[src/rtl/mlp_sequencer.sv]
// rtl/mlp_sequencer.sv - two-layer MLP tile/command sequencer (FC1 -> activation -> FC2)
//
// Purpose: walks the FC1 and FC2 matrix products of one MLP block as a stream of
// MAC commands (row, output tile, reduction index), waits for the MAC engine to
// write back every tile, and in between issues one activation transfer per FC1
// output tile.
//
// Ports:
//   clk, reset            single clock, synchronous active-high reset
//   init, n_tokens        start request and token row count (accepted only when ready)
//   ready, done, error    idle / one-cycle completion pulse / one-cycle rejected-init pulse
//   phase                 0 idle/done, 1 FC1, 2 activation, 3 FC2
//   cmd_valid, cmd_ready  MAC command handshake
//   cmd_layer, cmd_row, cmd_tile, cmd_k, cmd_first, cmd_last   MAC command fields
//   res_valid             one pulse per tile written back by the MAC engine
//   act_valid, act_ready, act_row, act_tile                    activation handshake

module mlp_sequencer #(
  parameter int D_MODEL = 192,
  parameter int TILE    = 8,
  parameter int N_MAX   = 197,
  parameter int CW      = 16
) (
  input  logic          clk,
  input  logic          reset,
  input  logic          init,
  input  logic [CW-1:0] n_tokens,
  output logic          ready,
  output logic          done,
  output logic          error,
  output logic [1:0]    phase,
  output logic          cmd_valid,
  input  logic          cmd_ready,
  output logic          cmd_layer,
  output logic [CW-1:0] cmd_row,
  output logic [CW-1:0] cmd_tile,
  output logic [CW-1:0] cmd_k,
  output logic          cmd_first,
  output logic          cmd_last,
  input  logic          res_valid,
  output logic          act_valid,
  input  logic          act_ready,
  output logic [CW-1:0] act_row,
  output logic [CW-1:0] act_tile
);

  localparam int H  = 4 * D_MODEL;
  localparam int T1 = H / TILE;        // output tiles of FC1
  localparam int T2 = D_MODEL / TILE;  // output tiles of FC2

  localparam logic [CW-1:0] K1_LAST = CW'(D_MODEL - 1);
  localparam logic [CW-1:0] K2_LAST = CW'(H - 1);
  localparam logic [CW-1:0] T1_LAST = CW'(T1 - 1);
  localparam logic [CW-1:0] T2_LAST = CW'(T2 - 1);
  localparam logic [CW-1:0] N_LIMIT = CW'(N_MAX);

  localparam logic [2:0] S_IDLE     = 3'd0;
  localparam logic [2:0] S_FC1      = 3'd1;
  localparam logic [2:0] S_FC1_WAIT = 3'd2;
  localparam logic [2:0] S_ACT      = 3'd3;
  localparam logic [2:0] S_FC2      = 3'd4;
  localparam logic [2:0] S_FC2_WAIT = 3'd5;
  localparam logic [2:0] S_DONE     = 3'd6;

  logic [2:0]    state;
  logic [CW-1:0] n_reg;
  logic [CW-1:0] row;
  logic [CW-1:0] tile;
  logic [CW-1:0] k;
  logic [CW-1:0] res_cnt;
  logic          error_q;

  logic          in_fc1;
  logic          in_fc2;
  logic          in_act;
  logic [CW-1:0] k_last;
  logic [CW-1:0] tile_last;
  logic          row_at_last;
  logic          k_at_last;
  logic          tile_at_last;
  logic          cmd_fire;
  logic          act_fire;
  logic          cmd_done;
  logic          act_done;
  logic          counting;
  logic [CW-1:0] res_next;
  logic [2*CW-1:0] target1;
  logic [2*CW-1:0] target2;
  logic          hit1;
  logic          hit2;
  logic          init_legal;

  always_comb begin
    in_fc1       = (state == S_FC1);
    in_fc2       = (state == S_FC2);
    in_act       = (state == S_ACT);
    k_last       = in_fc2 ? K2_LAST : K1_LAST;
    // Activation walks the FC1 output tiles, so it shares the FC1 tile bound.
    tile_last    = in_fc2 ? T2_LAST : T1_LAST;
    row_at_last  = (row == n_reg - 1'b1);
    k_at_last    = (k == k_last);
    tile_at_last = (tile == tile_last);
    cmd_fire     = (in_fc1 | in_fc2) & cmd_ready;
    act_fire     = in_act & act_ready;
    cmd_done     = cmd_fire & k_at_last & tile_at_last & row_at_last;
    act_done     = act_fire & tile_at_last & row_at_last;
    counting     = (state == S_FC1) | (state == S_FC1_WAIT) |
                   (state == S_FC2) | (state == S_FC2_WAIT);
    res_next     = res_cnt + {{(CW-1){1'b0}}, counting & res_valid};
    target1      = (2*CW)'(n_reg) * (2*CW)'(T1);
    target2      = (2*CW)'(n_reg) * (2*CW)'(T2);
    // Compare the count including this cycle's pulse so the wait state exits
    // in the same cycle the final write-back arrives.
    hit1         = ({{CW{1'b0}}, res_next} == target1);
    hit2         = ({{CW{1'b0}}, res_next} == target2);
    init_legal   = (n_tokens != '0) && (n_tokens <= N_LIMIT);
  end

  always_ff @(posedge clk) begin
    if (reset) begin
      state   <= S_IDLE;
      n_reg   <= '0;
      row     <= '0;
      tile    <= '0;
      k       <= '0;
      res_cnt <= '0;
      error_q <= 1'b0;
    end else begin
      error_q <= 1'b0;
      res_cnt <= res_next;
      case (state)
        S_IDLE: begin
          if (init) begin
            if (init_legal) begin
              n_reg   <= n_tokens;
              row     <= '0;
              tile    <= '0;
              k       <= '0;
              res_cnt <= '0;
              state   <= S_FC1;
            end else begin
              error_q <= 1'b1;
            end
          end
        end
        S_FC1, S_FC2: begin
          if (cmd_fire) begin
            // k innermost, then tile, then row; every counter wraps to zero
            // on the final command so the next phase starts from the origin.
            if (k_at_last) begin
              k <= '0;
              if (tile_at_last) begin
                tile <= '0;
                if (row_at_last) begin
                  row <= '0;
                end else begin
                  row <= row + 1'b1;
                end
              end else begin
                tile <= tile + 1'b1;
              end
            end else begin
              k <= k + 1'b1;
            end
            if (cmd_done) begin
              state <= in_fc1 ? S_FC1_WAIT : S_FC2_WAIT;
            end
          end
        end
        S_FC1_WAIT: begin
          if (hit1) begin
            state <= S_ACT;
          end
        end
        S_ACT: begin
          if (act_fire) begin
            if (tile_at_last) begin
              tile <= '0;
              if (row_at_last) begin
                row <= '0;
              end else begin
                row <= row + 1'b1;
              end
            end else begin
              tile <= tile + 1'b1;
            end
            if (act_done) begin
              res_cnt <= '0;
              state   <= S_FC2;
            end
          end
        end
        S_FC2_WAIT: begin
          if (hit2) begin
            state <= S_DONE;
          end
        end
        S_DONE: begin
          res_cnt <= '0;
          state   <= S_IDLE;
        end
        default: begin
          state <= S_IDLE;
        end
      endcase
    end
  end

  always_comb begin
    ready     = (state == S_IDLE);
    done      = (state == S_DONE);
    error     = error_q;
    case (state)
      S_FC1, S_FC1_WAIT: phase = 2'd1;
      S_ACT:             phase = 2'd2;
      S_FC2, S_FC2_WAIT: phase = 2'd3;
      default:           phase = 2'd0;
    endcase
    // Fields are driven straight from the counters, which only move on a
    // handshake, so they are inherently stable while stalled.
    cmd_valid = in_fc1 | in_fc2;
    cmd_layer = in_fc2;
    cmd_row   = cmd_valid ? row  : '0;
    cmd_tile  = cmd_valid ? tile : '0;
    cmd_k     = cmd_valid ? k    : '0;
    cmd_first = cmd_valid & (k == '0);
    cmd_last  = cmd_valid & k_at_last;
    act_valid = in_act;
    act_row   = in_act ? row  : '0;
    act_tile  = in_act ? tile : '0;
  end

endmodule

[config.mk]
export PLATFORM = ihp-sg13g2
export DESIGN_NAME = mlp_sequencer
export DESIGN_NICKNAME = d
export VERILOG_FILES = /design/src/rtl/mlp_sequencer.sv
export SDC_FILE = /design/constraint.sdc
export NUM_CORES = 1
export LEC_CHECK = 0
export ABC_AREA = 1
export BUFFER_PORTS_ARGS = -buffer_cell sg13g2_buf_2
export CAP_MARGIN = 20
export CORE_MARGIN = 20
export CORE_UTILIZATION = 50
export DETAILED_ROUTE_END_ITERATION = 10
export HOLD_SLACK_MARGIN = 0.05
export PLACE_DENSITY = 0.85
export REMOVE_ABC_BUFFERS = 1
export SLEW_MARGIN = 0
export SYNTH_ARGS = -nofsm -noshare
export SYNTH_HDL_FRONTEND = slang
export SYNTH_SLANG_ARGS = --single-unit
[constraint.sdc]
create_clock -name clk -period 2.9 [get_ports clk]
set_input_delay 0.145 -clock clk [delete_from_list [all_inputs] [get_ports clk]]
set_output_delay 0.145 -clock clk [all_outputs]
set_load 0.02 [all_outputs]
==> summary.md, run 1 <==
| Metric | Value |
|---|---|
| First-pass GRT wire length | `37800 um` |
| Failing checks | `fanout limit` |
| Crit path top cell by count | `nand2_1` |
| Most common flop cell mapped by yosys | `dfrbpq_1` |
| Clock root buffer master | `buf_8` |
| #FFs+latches synth | `84` |
| N_diodes | `0` |
| Finish-stage setup viols | `0` |
| Commonest non-fill, non-tap cell in the layout | `nor2_1` |
| Max-Cap Viols | `0` |
| Chip Height | `188 um` |
| FF-to-FF setup slack | `0.31 ns` |
| Min-delay src | `res_valid` |
| FF-to-FF End | `state[0]$_SDFFE_PP0P_` |
| Placed instance area | `12500 sq um` |
| Hpwl dp | `19200 um` |
| Hold Crit Endpoint | `res_cnt[0]$_SDFF_PP0_` |
| Share of post-route cells with drive strength above 1 | `14.1%` |
| Initial Util | `51.6%` |
| Clock latency on the worst-skew pair | `0.30 ns` |
| Max Fanout on Critical Path | `4` |
| CTS H-tree depth | `4` |
| Max_slew headroom | `86.5%` |
| Largest net degree at the start of global routing | `17` |
| Hold Vio Cnt, Final | `0` |
| Clock Sinks | `84` |
| Cell Count, Final, Fillers Out | `1136` |
| Pwr Density | `293 nW/um^2` |
| TritonCTS Buffers | `17` |
| DIE WIDTH | `188 um` |
| Final net count | `1148` |
| Sequential element share of the synthesized area | `37.6%` |
| Most frequent cells in the layout | `204 x nor2_1, 144 x inv_1, 113 x buf_2, 110 x nand2_1` |
| LEAKAGE | `547 nW` |
| CTS tree | `built` |
| CP startpoint kind | `input port` |
| DRT antenna net count | `0` |
| Vias in the first global route | `5944` |
| Port buffer count | `111` |
| Slew Viols, Final | `0` |
| CORE AREA | `21200 sq um` |
| Final wirelength | `24300 um` |
| Final core utilization | `63.9%` |
| Num rows | `38` |
| Setup tns final | `0 ns` |
| Power, Total | `3.97 mW` |
| RR Startpoint | `state[1]$_SDFFE_PP0P_` |
| CP Capture Type | `flop` |
| Post-route minimum period | `2.59 ns` |
| Boundary pin count | `112` |
| Max-fanout violation count | `1` |
| GR Overflow Total | `0` |
| Crit path arrival time | `2.76 ns` |
| Cell Area, Synth | `10900 sq um` |
| TritonRoute pass-1 iters | `4` |
| Post-Place Cells | `1089` |
| GR Util All Layers | `9.09%` |
| Final GP Congestion | `0.571` |
| CTS max path bufs | `2` |
| Die area | `35300 sq um` |
| Crit path required time | `3.06 ns` |
| Post-route DRC | `0` |
| Worst-path clk slew | `0.03 ns` |
| Critical Path, Cell by Cell | `dlygate4sd3_1 > buf_2 > nor3_1 > o21ai_1 > nand3_1 > and4_1 > nand2_1 > nand2_1 > o21ai_1 > inv_1 > nand2_1 > nor2_2 > inv_2 > nor3_2 > nand2_1 > nor2_2 > nand2_1 > nor2_2 > nand2_1 > nor2_2 > nand2_1 > nor2_1 > nor2_1 > nor3_1` |
| Hold-critical path depth | `5` |
| Slew of the pin with the lowest slew margin | `0.339 ns` |
| Synth unique cells | `31` |
| Period utilization | `89.5%` |
| DRT iter0 DRCs | `406` |
| FMAX | `385 MHz` |
| Status | `finished, violations left` |
| Clock Skew | `0.0110 ns` |
| Well Taps | `0` |
| Peak supply drop | `12.9 mV` |
| Mapped Cells | `898` |
| YS warnings | `1` |
| Via Count | `6243` |
| Slowest CP cell | `dlygate4sd3_1` |
| Crit Path Class | `in2reg` |
| Cell count of the worst reg-to-reg path | `20` |
| Drt wl/cell | `21.4 um` |
| Critical Path Max Stage Delay | `0.37 ns` |
| Syn Area/Cell | `12.2 sq um` |
| RSZ-0062 raised after global routing | `false` |
| Synthesis-to-layout area growth | `23.8%` |
| Via density | `5.50` |
| Initial antenna violation count | `0` |
| Fin area | `13500 sq um` |
| Worst hold path class | `in2reg` |
==> through the flow <==
stage                     hold WS, ns  worst slack, ns
after global routing            0.190          0.00270
after floorplan                 0.201            0.370
after global placement          0.281            0.326
final                           0.163            0.306
after CTS                       0.140            0.158
after detailed placement        0.284            0.171
==> how the worst max path moves through the flow <==
stage                                      from                    end  slack, ns
after floorplan           state[2]$_SDFFE_PP0P_   row[15]$_SDFFE_PP0P_       0.37
after global placement    state[0]$_SDFFE_PP0P_  state[0]$_SDFFE_PP0P_       0.33
after detailed placement  n_reg[0]$_SDFFE_PP0P_  res_cnt[2]$_SDFF_PP0_       0.17
after CTS                 n_reg[0]$_SDFFE_PP0P_  res_cnt[2]$_SDFF_PP0_       0.16
after global routing          k[1]$_SDFFE_PP0P_   row[15]$_SDFFE_PP0P_      0.003
final                               n_tokens[4]   row[15]$_SDFFE_PP0P_       0.31
==> area by class of cell <==
| class | instances | area [sq um] |
|---|---|---|
| fillers | 1134 | 7640 |
| multi-input cells | 644 | 5790 |
| flip-flops and latches | 84 | 4120 |
| repair buffers | 160 | 1460 |
| clock buffers | 17 | 749 |
| inverters | 135 | 740 |
| tie cells | 84 | 610 |
| clock inverters | 12 | 65.3 |
==> report_power, final <==
| part | switching, mW | total, mW | internal [mW] |
|---|---|---|---|
| registers | 0.0407 | 1.69 | 1.65 |
| clock network | 0.394 | 1.23 | 0.837 |
| logic | 0.699 | 1.04 | 0.345 |
==> worst max-delay path, delay by kind of cell <==
family	cells	cell delay [ns]
buf+inv	4	0.58
simple gates	18	1.88
compound gates	2	0.13
==> layer usage <==
layer / up-vias / share of wire, % / track usage (%) / wire (um)
Metal1: 3265 / - / - / -
Metal2: 2777 / 56 / 24.8 / 13700
Metal3: 201 / 39 / 12.8 / 9370
Metal4: 0 / 4.9 / 0.214 / 1200
Metal5: - / 0 / 0 / 0
==> synthesized netlist by cell type (all sizes together), types with 2 or more instances <==
cell type	instances	area [sq um]
xnor2	42	610
nand3	38	345
xor2	18	261
and2	2	18.1
nand2	118	882
a221oi	4	58.1
nor4	10	109
nor2b	22	214
nand3b	2	25.4
nand2b	17	154
nand4	17	185
and3	2	25.4
inv	135	740
dfrbpq	84	4120
a21oi	30	272
nor2	213	1570
a22oi	4	43.4
o21ai	41	372
buf	34	296
nor3	62	599
==> cells by family after synthesis <==
group / after synthesis / share of synthesized area (%)
buf+inv: 169 / 9.48
flops: 84 / 37.6
simple gates: 504 / 37.9
other cells: 1 / 0.0664
compound gates: 80 / 6.94
xor+xnor: 60 / 7.97
==> timing repair <==
| item | 4_1_cts | 5_1_grt |
|---|---|---|
| resized for setup | 0 | 4 |
| hold buffers | 10 | 0 |
| endpoints found under the hold margin | 10 | 0 |
| setup endpoints to repair | 0 | 21 |
| setup buffers | 0 | 8 |
Power figures use the tool's default switching activity.
==> run 2: changes to the inputs <==
- ABC_AREA: 1 -> not set
- PLACE_DENSITY: 0.85 -> 0.83
==> run 2 against run 1 <==
Effect of this change: the flow still finishes with violations (fanout limit); final cell count down 4.3%; critical path type is now reg2reg; core utilization down 4.9 points; critical path depth down 14; combinational power down 95%; worst setup slack better by 0.21 ns; global-route usage about the same; non-clock buffer count up 13; routed wire length up 9.8%; fmax up 8.8%; clock-buffer cell count unchanged; sequential cell count unchanged; clock skew down 0.0056 ns.
==> summary.md, run 2 <==
| Metric | Value |
|---|---|
| Hold-critical path depth | `3 (was 5)` |
| Syn Area/Cell | `13.9 sq um (was 12.2 sq um)` |
| Fin area | `14400 sq um (was 13500 sq um)` |
| Most common flop cell mapped by yosys | `dfrbpq_1 (unchanged)` |
| Synthesis-to-layout area growth | `15.6% (was 23.8%)` |
| Num rows | `41 (was 38)` |
| FF-to-FF End | `res_cnt[8]$_SDFF_PP0_ (was state[0]$_SDFFE_PP0P_)` |
| Clock Skew | `0.00535 ns (was 0.0110 ns)` |
| Hold Crit Endpoint | `n_reg[7]$_SDFFE_PP0P_ (was res_cnt[0]$_SDFF_PP0_)` |
| Drt wl/cell | `24.5 um (was 21.4 um)` |
| Clock Sinks | `84 (unchanged)` |
| Via Count | `6489 (was 6243)` |
| FILL cells | `1356 (was 1134)` |
| Via density | `5.97 (was 5.50)` |
| YS warnings | `1 (unchanged)` |
| Slew Viols, Final | `0 (unchanged)` |
| Period utilization | `82.2% (was 89.5%)` |
| RR Startpoint | `n_reg[1]$_SDFFE_PP0P_ (was state[1]$_SDFFE_PP0P_)` |
| Min-delay src | `n_tokens[7] (was res_valid)` |
| Max-Cap Viols | `0 (unchanged)` |
| Placed instance area | `13600 sq um (was 12500 sq um)` |
| Multi-input combinational cell area | `7230 sq um (was 5790 sq um)` |
| Critical Path, Cell by Cell | `nor3_2 > and4_2 > and3_1 > a21oi_2 > or2_1 > o21ai_1 > a21oi_2 > a221oi_1 > buf_1 > nor2b_1 (was dlygate4sd3_1 > buf_2 > nor3_1 > o21ai_1 > nand3_1 > and4_1 > nand2_1 > nand2_1 > o21ai_1 > inv_1 > nand2_1 > nor2_2 > inv_2 > nor3_2 > nand2_1 > nor2_2 > nand2_1 > nor2_2 > nand2_1 > nor2_2 > nand2_1 > nor2_1 > nor2_1 > nor3_1)` |
| Most frequent cells in the layout | `111 x buf_2, 89 x and2_1, 84 x dfrbpq_1, 84 x tiehi, 80 x nor2_1 (was 204 x nor2_1, 144 x inv_1, 113 x buf_2, 110 x nand2_1)` |
| TritonCTS Buffers | `17 (unchanged)` |
| CORE AREA | `24400 sq um (was 21200 sq um)` |
| GR Layer Usage Metal3 | `14.4% (was 12.8%)` |
| Clock root buffer master | `buf_8 (unchanged)` |
| LEAKAGE | `697 nW (was 547 nW)` |
| Share of post-route cells with drive strength above 1 | `13.4% (was 14.1%)` |
| Initial antenna violation count | `0 (unchanged)` |
| Max_slew headroom | `76.7% (was 86.5%)` |
| Logic pwr share | `1.9% (was 26.3%)` |
| Boundary pin count | `112 (unchanged)` |
| CTS tree | `built (unchanged)` |
| Max-fanout violation count | `1 (unchanged)` |
| Clock latency on the worst-skew pair | `0.30 ns (about the same)` |
| Main area contributors after synthesis | `dfrbpq_1 33%, and2_1 6.5%, xnor2_1 6.3%, nor2_1 4.7%, xor2_1 4.5% (was dfrbpq_1 38%, nor2_1 14%, nand2_1 7.4%, inv_1 6.6%, xnor2_1 5.6%)` |
| Commonest non-fill, non-tap cell in the layout | `buf_2 (was nor2_1)` |
| Net Sw Power | `434 uW (was 1.13 mW)` |
| Mapped Cells | `898 (unchanged)` |
| Switching share of power | `15.2% (was 28.6%)` |
| TritonRoute pass-1 iters | `4 (unchanged)` |
| Critical Path Max Stage Delay | `0.52 ns (was 0.37 ns)` |
| Seq pwr share | `54.9% (was 42.6%)` |
| CTS max path bufs | `2 (unchanged)` |
| Worst hold path class | `in2reg (unchanged)` |
| Place WS | `0.537 ns (was 0.171 ns)` |
| Peak supply drop | `2.36 mV (was 12.9 mV)` |
| First-pass GRT wire length | `41600 um (was 37800 um)` |
| Power, Total | `2.86 mW (was 3.97 mW)` |
| Worst-path clk slew | `0.03 ns (about the same)` |
| Port buffer count | `111 (unchanged)` |
| Max Fanout on Critical Path | `8 (was 4)` |
| Failing checks | `fanout limit (unchanged)` |
| Most frequent cell after synthesis | `and2_1 (was nor2_1)` |
| Crit path setup slack, layout | `0.516 ns (was 0.306 ns)` |
| Post-route DRC | `0 (unchanged)` |
| Top cell type's share of synthesized area | `33.0% (was 37.6%)` |
| Final core utilization | `59.0% (was 63.9%)` |
| Final net count | `1099 (was 1148)` |
| FMAX | `419 MHz (was 385 MHz)` |
| FF-to-FF setup slack | `0.52 ns (was 0.31 ns)` |
| Metal2 Use GR | `22.8% (was 24.8%)` |
| Sequential element share of the synthesized area | `33.0% (was 37.6%)` |
| Final GP Congestion | `0.557 (was 0.571)` |
| Slew of the pin with the lowest slew margin | `0.584 ns (was 0.339 ns)` |
| CP startpoint kind | `flop (was input port)` |
| # resized after CTS | `0 (unchanged)` |
| Hold Vio Cnt, Final | `0 (unchanged)` |
| Slowest CP cell | `a221oi_1 (was dlygate4sd3_1)` |
| Pwr Density | `198 nW/um^2 (was 293 nW/um^2)` |
| Final wirelength | `26700 um (was 24300 um)` |
| Finish-stage setup viols | `0 (unchanged)` |
| Register Area | `4120 sq um (unchanged)` |
| Hpwl dp | `21100 um (was 19200 um)` |
| Post-CTS Hold Fix Bufs | `1 (was 10)` |
| Metal4 Use GR | `0% (was 0.214%)` |
| Largest area contributor in the synthesized netlist | `dfrbpq_1 (unchanged)` |
| Synth unique cells | `38 (was 31)` |
| Crit Path Class | `reg2reg (was in2reg)` |
| DRT antenna net count | `0 (unchanged)` |
| Commonest cells post-synth | `89 x and2_1, 84 x dfrbpq_1, 80 x nor2_1 (was 206 x nor2_1, 132 x inv_1, 111 x nand2_1)` |
| Status | `finished, violations left (unchanged)` |
| Well Taps | `0 (unchanged)` |
| DIE WIDTH | `198 um (was 188 um)` |
| Cell count of the worst reg-to-reg path | `10 (was 20)` |
| #FFs+latches synth | `84 (unchanged)` |
| Cell Int Power | `2.42 mW (was 2.83 mW)` |
| N_diodes | `0 (unchanged)` |
| Crit path required time | `3.07 ns (was 3.06 ns)` |
| GR Overflow Total | `0 (unchanged)` |
| Initial Util | `51.1% (was 51.6%)` |
| Global route hottest layer | `Metal2 (unchanged)` |
| Largest net degree at the start of global routing | `17 (unchanged)` |
| CTS H-tree depth | `4 (unchanged)` |
| GR Util All Layers | `9.07% (was 9.09%)` |
| RSZ-0062 raised after global routing | `false (unchanged)` |
| DRT iter0 DRCs | `335 (was 406)` |
| Cell Area, Synth | `12500 sq um (was 10900 sq um)` |
| Post-CTS Setup Bufs | `0 (unchanged)` |
| Crit path top cell by count | `a21oi_2 (was nand2_1)` |
| Clock share of power | `43.3% (was 31.0%)` |
| CP Capture Type | `flop (unchanged)` |
| Crit path arrival time | `2.55 ns (was 2.76 ns)` |
| Die area | `39100 sq um (was 35300 sq um)` |
| Setup tns final | `0 ns (unchanged)` |
| Chip Height | `198 um (was 188 um)` |
| Post-route minimum period | `2.38 ns (was 2.59 ns)` |
| Vias in the first global route | `6424 (was 5944)` |
==> run 2: logic make-up after synthesis <==
kind of cell	count (synthesis)	synth area share [%]
XOR/XNOR	93	10.8
buffers and inverters	127	8.88
flip-flops	84	33.0
multiplexers	20	2.91
AO/OA/AOI/OAI	120	9.91
AND/OR/NAND/NOR	453	34.4
other	1	0.0583
==> run 2: worst max-delay path by stage <==
stage / startpoint / to / slack [ns] / cells past startpoint
floorplan: state[0]$_SDFFE_PP0P_ / res_cnt[13]$_SDFF_PP0_ / 0.49 / 7
global placement: state[0]$_SDFFE_PP0P_ / res_cnt[8]$_SDFF_PP0_ / 0.64 / 9
detailed placement: n_reg[1]$_SDFFE_PP0P_ / res_cnt[3]$_SDFF_PP0_ / 0.54 / 10
CTS: n_reg[1]$_SDFFE_PP0P_ / res_cnt[3]$_SDFF_PP0_ / 0.50 / 10
global route: state[1]$_SDFFE_PP0P_ / res_cnt[3]$_SDFF_PP0_ / 0.30 / 9
finish: n_reg[1]$_SDFFE_PP0P_ / res_cnt[8]$_SDFF_PP0_ / 0.52 / 10
==> run 2: area by class of cell <==
cell class                      instances  share of cell area [%]
Tie cell                               84                    4.23
Inverter                               31                    1.18
Multi-Input combinational cell        686                    50.2
Clock buffer                           17                    5.20
Clock inverter                         12                   0.453
Sequential cell                        84                    28.6
Timing Repair Buffer                  173                    10.2
==> run 2: critical path, delay by kind of cell, from the launching register on <==
family                 cells  cell delay (ns)
flip-flops                 1             0.26
buffers and inverters      1             0.25
AO/OA/AOI/OAI              4             0.95
AND/OR/NAND/NOR            5             0.81
==> run 2: metal layers <==
layer	up-vias	routed length, um
Metal2	2938	13800
Metal5	-	7
Metal3	168	12000
Metal1	3381	-
Metal4	2	856
==> run 2: power groups by stage <==
stage / combinational, mW / clock (mW) / sequential [mW]
floorplan: 0.0255 / 0 / 1.58
global placement: 0.0497 / 0 / 1.58
detailed placement: 0.0499 / 0 / 1.58
CTS: 0.0510 / 1.25 / 1.57
global route: 0.0593 / 1.30 / 1.57
finish: 0.0530 / 1.24 / 1.57
==> run 2: metrics by stage <==
step | hold slack (ns) | cells
2_1_floorplan | 0.198 | 885
3_3_place_gp | 0.318 | 1057
3_5_place_dp | 0.325 | 1057
4_1_cts | 0.0965 | 1087
5_1_grt | 0.104 | 1087
6_report | 0.107 | 1087
